==> src/rtl/debug_poke.sv <==
// Debugger poke path: composes a 32-bit value from keyed hex nibbles and
// commits it to a register or data-memory word while the core is halted.

// Per-key conditioning: synchronizer, debouncer and rising-edge pulse.
module debug_poke_key #(
  parameter int unsigned DEBOUNCE_CYCLES = 16
) (
  input  logic Clk,
  input  logic Rst,
  input  logic key,
  output logic pulse
);
  localparam int unsigned CW = $clog2(DEBOUNCE_CYCLES + 1);

  logic          s1, s2, acc, accD;
  logic [CW-1:0] cnt;

  // Two-flop synchronizer for the asynchronous button level.
  always_ff @(posedge Clk or posedge Rst) begin
    if (Rst) begin
      s1 <= 1'b0;
      s2 <= 1'b0;
    end else begin
      s1 <= key;
      s2 <= s1;
    end
  end

  // Accepted level follows the synchronized level only after it has
  // disagreed for DEBOUNCE_CYCLES consecutive cycles.
  always_ff @(posedge Clk or posedge Rst) begin
    if (Rst) begin
      acc <= 1'b0;
      cnt <= '0;
    end else if (s2 != acc) begin
      if (cnt == CW'(DEBOUNCE_CYCLES - 1)) begin
        acc <= s2;
        cnt <= '0;
      end else begin
        cnt <= cnt + CW'(1);
      end
    end else begin
      cnt <= '0;
    end
  end

  // Registered one-cycle pulse on a rising edge of the accepted level.
  always_ff @(posedge Clk or posedge Rst) begin
    if (Rst) begin
      accD  <= 1'b0;
      pulse <= 1'b0;
    end else begin
      accD  <= acc;
      pulse <= acc & ~accD;
    end
  end
endmodule

module debug_poke #(
  parameter int unsigned DEBOUNCE_CYCLES = 16,
  parameter int unsigned ACK_TIMEOUT     = 255
) (
  input  logic        Clk,
  input  logic        Rst,
  input  logic [9:0]  switches,
  input  logic        keyEnter,
  input  logic        keyCommit,
  input  logic        keyClear,
  input  logic        halted,
  input  logic        wrAck,
  output logic        regWrEn,
  output logic [4:0]  regWrAddr,
  output logic        memWrEn,
  output logic [31:0] memWrAddr,
  output logic [31:0] wrData,
  output logic [31:0] entryData,
  output logic [3:0]  nibbleCount,
  output logic        busy,
  output logic        error
);
  localparam int unsigned TW = $clog2(ACK_TIMEOUT + 1);

  typedef enum logic {IDLE, REQ} state_t;

  state_t        state, stateN;
  logic          entP, comP, clrP;
  logic [TW-1:0] toCnt, toN;
  logic          regEnN, memEnN, errN;
  logic [4:0]    regAddrN;
  logic [31:0]   memAddrN, wrDataN, entryN;
  logic [3:0]    cntN;

  debug_poke_key #(.DEBOUNCE_CYCLES(DEBOUNCE_CYCLES)) u_enter (
    .Clk(Clk), .Rst(Rst), .key(keyEnter), .pulse(entP));
  debug_poke_key #(.DEBOUNCE_CYCLES(DEBOUNCE_CYCLES)) u_commit (
    .Clk(Clk), .Rst(Rst), .key(keyCommit), .pulse(comP));
  debug_poke_key #(.DEBOUNCE_CYCLES(DEBOUNCE_CYCLES)) u_clear (
    .Clk(Clk), .Rst(Rst), .key(keyClear), .pulse(clrP));

  assign busy = (state == REQ);

  // State and all registered outputs.
  always_ff @(posedge Clk or posedge Rst) begin
    if (Rst) begin
      state       <= IDLE;
      toCnt       <= '0;
      regWrEn     <= 1'b0;
      memWrEn     <= 1'b0;
      regWrAddr   <= '0;
      memWrAddr   <= '0;
      wrData      <= '0;
      entryData   <= '0;
      nibbleCount <= '0;
      error       <= 1'b0;
    end else begin
      state       <= stateN;
      toCnt       <= toN;
      regWrEn     <= regEnN;
      memWrEn     <= memEnN;
      regWrAddr   <= regAddrN;
      memWrAddr   <= memAddrN;
      wrData      <= wrDataN;
      entryData   <= entryN;
      nibbleCount <= cntN;
      error       <= errN;
    end
  end

  // Next-state logic; clear beats commit beats enter, and keys are ignored in REQ.
  always_comb begin
    stateN   = state;
    toN      = toCnt;
    regEnN   = regWrEn;
    memEnN   = memWrEn;
    regAddrN = regWrAddr;
    memAddrN = memWrAddr;
    wrDataN  = wrData;
    entryN   = entryData;
    cntN     = nibbleCount;
    errN     = error;
    case (state)
      IDLE: begin
        if (clrP) begin
          entryN = '0;
          cntN   = '0;
          errN   = 1'b0;
        end else if (comP) begin
          if (!halted || (!switches[9] && switches[4:0] == 5'd0)) begin
            errN = 1'b1;
          end else begin
            stateN   = REQ;
            toN      = '0;
            wrDataN  = entryData;
            regAddrN = switches[4:0];
            memAddrN = {23'b0, switches[8:0]};
            regEnN   = ~switches[9];
            memEnN   = switches[9];
          end
        end else if (entP) begin
          entryN = {entryData[27:0], switches[3:0]};
          if (nibbleCount != 4'd8) cntN = nibbleCount + 4'd1;
        end
      end
      REQ: begin
        // Ack takes precedence over a simultaneous halt drop.
        if (wrAck) begin
          stateN = IDLE;
          regEnN = 1'b0;
          memEnN = 1'b0;
          cntN   = '0;
          errN   = 1'b0;
        end else if (!halted || toCnt == TW'(ACK_TIMEOUT)) begin
          stateN = IDLE;
          regEnN = 1'b0;
          memEnN = 1'b0;
          errN   = 1'b1;
        end else begin
          toN = toCnt + TW'(1);
        end
      end
      default: stateN = IDLE;
    endcase
  end
endmodule
==> config.mk <==
export PLATFORM = ihp-sg13g2
export DESIGN_NAME = debug_poke
export DESIGN_NICKNAME = d
export VERILOG_FILES = /design/src/rtl/debug_poke.sv
export SDC_FILE = /design/constraint.sdc
export NUM_CORES = 1
export LEC_CHECK = 0
export BUFFER_PORTS_ARGS = -buffer_cell sg13g2_buf_2
export CAP_MARGIN = 20
export CORE_AREA = 20 20 146 149
export CTS_BUF_LIST = sg13g2_buf_8
export DETAILED_ROUTE_END_ITERATION = 10
export DIE_AREA = 0 0 166 169
export PLACE_DENSITY = 0.88
export SYNTH_ARGS = -nofsm -noshare
export SYNTH_HDL_FRONTEND = slang
export SYNTH_SLANG_ARGS = --single-unit
==> constraint.sdc <==
create_clock -name Clk -period 3.77 [get_ports Clk]
set_input_delay 0.1885 -clock Clk [delete_from_list [all_inputs] [get_ports Clk]]
set_output_delay 0.1885 -clock Clk [all_outputs]
set_load 0.03 [all_outputs]
* Yosys cells after proc, flatten, opt, wreduce, memory -nomap -nowiden
Index checks and enable logic that the tools add are counted.
Operators by class: reduce and logical (&&, ||, !) cells 16, add/sub/neg operators 5, bitwise logic cells 10, equality and inequality tests 21, mux-type cells 43
Operators by type and width (number):
- $mux 32 | 3
- $mux 8 | 5
- $mux 5 | 6
- $mux 4 | 5
- $mux 1 | 18
- $pmux 8 s2 | 1
- $add 5x1->5 const B | 3
- $eq 5x4->1 const B | 3
- $ne 3x2->1 const B | 4
- $reduce_and 4->1 | 3
- $ne 2x2->1 const B | 5
- $add 8x1->8 const B | 1
- $eq 8x8->1 const B | 1
- $pmux 1 s2 | 4
- $pmux 4 s2 | 1
- $not 1->1 | 7
- $ne 3x1->1 const B | 2
- $reduce_and 2->1 | 3
- $reduce_and 3->1 | 2
- $logic_not 5->1 | 1
- $reduce_and 5->1 | 1
- $add 4x1->4 const B | 1
- $ne 2x1->1 const B | 2
- $ne 4x4->1 const B | 1
- other kinds (6) | 12
Storage, ports and cells: input bits 17, output and inout port bits 109, bits in registers 124

* Logic depth before layout (Yosys ltp)
word-level depth 7, gate-level depth with buffers 6, depth with buffers taken out 5

* Cells and area by module
A second synthesis with hierarchy kept.
Unflattened totals: cells, all modules 402, area total of the unflattened synthesis 8833.0 um^2
Modules (own cells, without submodules):
- debug_poke | times used 1, area each 6835.4 um^2, cells an instance 321
- debug_poke_key | times used 3, area each 665.9 um^2, cells an instance 27

* Worst setup path after synthesis
No wires, ideal clock.
path kind register -> register, start point register state, in the netlist busy, end point register wrData[0], data arrival time 0.927 ns, stages on the path, launching flop included 6, slack 2.721 ns, data required time 3.647 ns, buffers on the path 1, cells stage by stage dfrbpq_1 nor2_2 nand2_1 nor2_2 buf_8 mux2_1
Between the ends: longest elaborated chain between the ends 2
RTL lines:
- start, declared | RTL line 85 | state_t state, stateN;
- start signal, assigned | RTL line 116 | state <= stateN;
- $not 1->1 (no source line)
- $reduce_and 4->1 (no source line)
- end signal, assigned | RTL line 122 | wrData <= wrDataN;
- end, declared | RTL line 75 | output logic [31:0] wrData,
Every way passes these cells. A chain may end at the register's enable or synchronous reset.

* Worst setup path in the final report
start point register u_clear.pulse, end point register wrData[18]
Between the ends: longest elaborated chain between the ends 2
RTL lines:
- start, declared | RTL line 11 | output logic pulse
- start signal, assigned | RTL line 54 | pulse <= acc & ~accD;
- $not 1->1 (no source line)
- $reduce_and 4->1 (no source line)
Every way passes these cells.

==> summary by stage <==
STA
The final count of pins violating max slew is 0. The number of hold-slack violations in the final timing report came to 0. The total of endpoints with negative setup slack in the final report is 0. Counting I/O delays and the setup requirement, the final critical path takes 1.75 ns.

The part of the cycle the worst path needs is 46.4%. For the pin with the worst max-slew slack, the measured transition is 0.296 ns. In the final timing run, aggregate negative setup slack is 0 ns. The worst clock skew on the final layout is 0.00989 ns. Setup repair after global routing left no endpoint under its margin. The number of max-fanout violations in the final report was 1. Static timing analysis puts the maximum clock frequency at 0.571 GHz. The tightest slew margin relative to the limit is 88.2%.

Die
For this floorplan the total number of well-tap instances is 0. The die covers 28100 um^2. After floorplanning, the core was sized to cover 15700 um^2. Once the floorplan was initialized, standard cells occupied 58.6% of the core. The vertical die dimension is 169 um.

The floorplan has 33 rows. The die span in x is 166 um. 126 I/O pins were placed.

Clock tree
The H-tree generated during clock tree synthesis spans 5 levels. The root buffer selected by CTS is sg13g2_buf_8. The number of CTS-inserted buffers is 49. The clock net in this run drives a total of 119 sinks.

The number of buffers inserted by post-CTS setup repair is 0. TritonCTS built the clock tree. The clock insertion delay at the later pin of the skew report is 0.30 ns.

The maximum root-to-sink buffer count is 3. The clock-pin slew on the worst setup and hold paths is 0.02 ns.

Finish
After filler insertion, the fill cell instance count of the layout stands at 634. The library cell used most frequently in the layout, excluding fill and tap cells, is sg13g2_dfrbpq_1. Leaving out fill and tap cells, the most frequent cells in the layout are 119 x sg13g2_dfrbpq_1, 102 x sg13g2_buf_2, 53 x sg13g2_inv_1, 49 x sg13g2_buf_8, 46 x sg13g2_mux2_1. The antenna diode instance count is 0. The number of nets in the finished design is 641. The area growth from synthesis to layout is 24.3%. In the final layout, the share of cells above drive strength 1 is 24.7%. The utilization after layout is 72.8%.

Place
In this run the tool buffered the top-level ports with 102 buffer cells. Once detailed placement completed, the half-perimeter wirelength came to 12700 um. Routability-driven placement finished with a final weighted congestion of 0.566.

Drt
Using the TritonRoute via totals, the vias-per-cell ratio works out to 5.95. The total number of vias is 3752. The detailed-route DRC error count is 0.

The pre-antenna-repair detailed-routing pass consisted of 4 iterations. The total length of routed wires is 17400 um. The detail route stage leaves a number of antenna-violating nets equal to 0.

After detailed routing, the average wire length per cell comes to 27.6 um. The first routing iteration left 155 violations.

Worst setup path
The startpoint type of the worst setup path is a flip-flop. The master of the slowest instance on the critical path is sg13g2_buf_1. The critical path is of the reg -> reg type. The critical path goes through nor2_2 -> nand2_1 -> nor2_2 -> buf_1 -> buf_1 -> buf_1 -> mux2_1. The number of cell instances on the worst register-to-register path is 7. Of all nets on the critical path, the largest fanout is 8. The cell that appears most often on the critical path is sg13g2_buf_1. The arrival time at the worst endpoint is 1.92 ns. The data required time at the worst endpoint is 3.94 ns. STA classifies the critical path endpoint as a flip-flop. For this run, the slowest stage of the critical path takes 0.26 ns.

Pwr
The total power of the final layout is 3210 uW. The ratio of total power to cell area is 281 nW/um^2. The worst IR drop on VDD is 3.30 mV. The leakage power of the design is 0.359 uW.

Synthesis
After synthesis the cells add up to 9200 um^2. The Yosys warning count is 1. The top cell type's share of synthesized area is 63.4%. Of all cell types, the one taking the most synthesized area is sg13g2_dfrbpq_1.

The sequential share of the synthesized area is 63.4%. The average cell area after synthesis is 20.4 um^2. Counting flops and latches in the post-synthesis netlist gives 119. The number of unique standard cell types used by synthesis is 30. Ranked by total cell area, the synthesized netlist is headed by sg13g2_dfrbpq_1 63%, sg13g2_mux2_1 9.1%, sg13g2_o21ai_1 4.3%, sg13g2_nand3_1 4.2%, sg13g2_buf_1 3.0%. The post-synthesis instance total is 451.

Run status
The final reports fail on max-fanout violations. The run finished, with violations left.

Hold path
The number of stages on the worst hold path is 2. The path type of the worst min-delay path is in -> reg.

Global route
The via count of the first global-routing pass is 3923. Global routing used 8.45% of the available tracks across all layers. The overall overflow remaining after global route is 0. The initial antenna violation count is 0. The first global-routing pass estimated 27300 um of wire.

The maximum number of pins on one net before global-route repair is 17.

Flow run
The max-cap violation count is 0.
-- area by class of cell --
| class | count | area [um^2] | share of cell area (%) |
|---|---|---|---|
| clock buffer | 49 | 1160 | 10.1 |
| clock inverter | 9 | 49.0 | 0.429 |
| inverter | 45 | 247 | 2.16 |
| multi-input combinational | 241 | 2710 | 23.8 |
| sequential | 119 | 5830 | 51.0 |
| tie | 23 | 167 | 1.46 |
| timing repair buffer | 145 | 1260 | 11.1 |
-- path summary, 6_finish.rpt --
| kind | from | endpoint | slack, ns |
|---|---|---|---|
| setup / recovery | u_clear.pulse | wrData[18] | 2.02 |
| hold / removal | switches[6] | memWrAddr[6] | 0.08 |
| setup reg to reg | u_clear.pulse | wrData[18] | 2.02 |
| hold reg to reg | u_enter.s1 | u_enter.s2 | 0.19 |
| max in group asynchronous | Rst | wrData[0] | 2.68 |
| min in group asynchronous | Rst | u_clear.s1 | 0.33 |
-- cell usage after synthesis --
cell type	n
sg13g2_or4_1	1
sg13g2_nor2_2	2
sg13g2_nor2_1	20
sg13g2_nand3_1	43
sg13g2_nand2b_1	4
sg13g2_or2_1	3
sg13g2_nand2_1	12
sg13g2_xnor2_1	6
sg13g2_inv_1	44
sg13g2_nor2b_1	7
sg13g2_buf_2	3
sg13g2_a22oi_1	5
sg13g2_nor3_1	4
sg13g2_nor4_2	1
sg13g2_o21ai_1	44
sg13g2_and4_1	2
sg13g2_a21oi_2	1
sg13g2_nand4_1	7
sg13g2_buf_1	38
sg13g2_mux2_1	46
sg13g2_and2_1	6
sg13g2_inv_2	1
sg13g2_tielo	1
sg13g2_xor2_1	6
sg13g2_dfrbpq_1	119
sg13g2_a21o_1	7
sg13g2_buf_8	4
sg13g2_a21oi_1	7
sg13g2_nor4_1	4
sg13g2_nand3b_1	3
-- per-stage QoR --
stage               cell area [um^2]  setup slack, ns  hold slack, ns  instances
finish                         11400             2.02          0.0848        631
global route                   11400             1.91          0.0628        631
CTS                            11400             2.03          0.0717        631
detailed placement             10200             2.02           0.184        570
global placement               10200             2.09           0.185        570
floorplan                       9360             1.33           0.184        473
-- where the power goes --
group / total, uW / internal (uW) / switching (uW)
logic: 91.2 / 27.8 / 63.3
registers: 1730 / 1710 / 13.9
clock network: 1390 / 955 / 435
total: 3210 / 2700 / 512
-- layer usage --
layer   GRT usage (%)  vias to the layer above  routed length [um]
Metal1              -                     1934                   -
Metal2           22.6                     1746                9730
Metal5              0                        -                  10
Metal4          0.163                        4                 288
Metal3           12.3                       68                7390
-- sequential cells by signal, summed over array words and instances, names as in the netlist, 4 cells and up --
name	flops
entryData	32
u_commit.cnt	5
memWrAddr	5
u_enter.cnt	5
nibbleCount	4
wrData	32
toCnt	8
u_clear.cnt	5
regWrAddr	4
-- worst max-delay path, delay by kind of cell, from the launching register on --
family | cells | cell delay (ns)
flip-flops | 1 | 0.22
AND/OR/NAND/NOR | 3 | 0.43
buffers and inverters | 3 | 0.76
multiplexers | 1 | 0.21
-- cell families after synthesis --
logic type	synth area share, %
other cells	0.0789
flops	63.4
xor+xnor	1.89
mux	9.08
compound gates	6.75
simple gates	11.8
buf+inv	7.00
-- what timing repair did --
| action | 4_1_cts | 5_1_grt |
|---|---|---|
| hold buffers | 3 | 0 |
| endpoints found under the hold margin | 3 | 0 |
| gates resized for setup | 0 | 0 |
No activity file was read; power rests on OpenSTA's default activity.
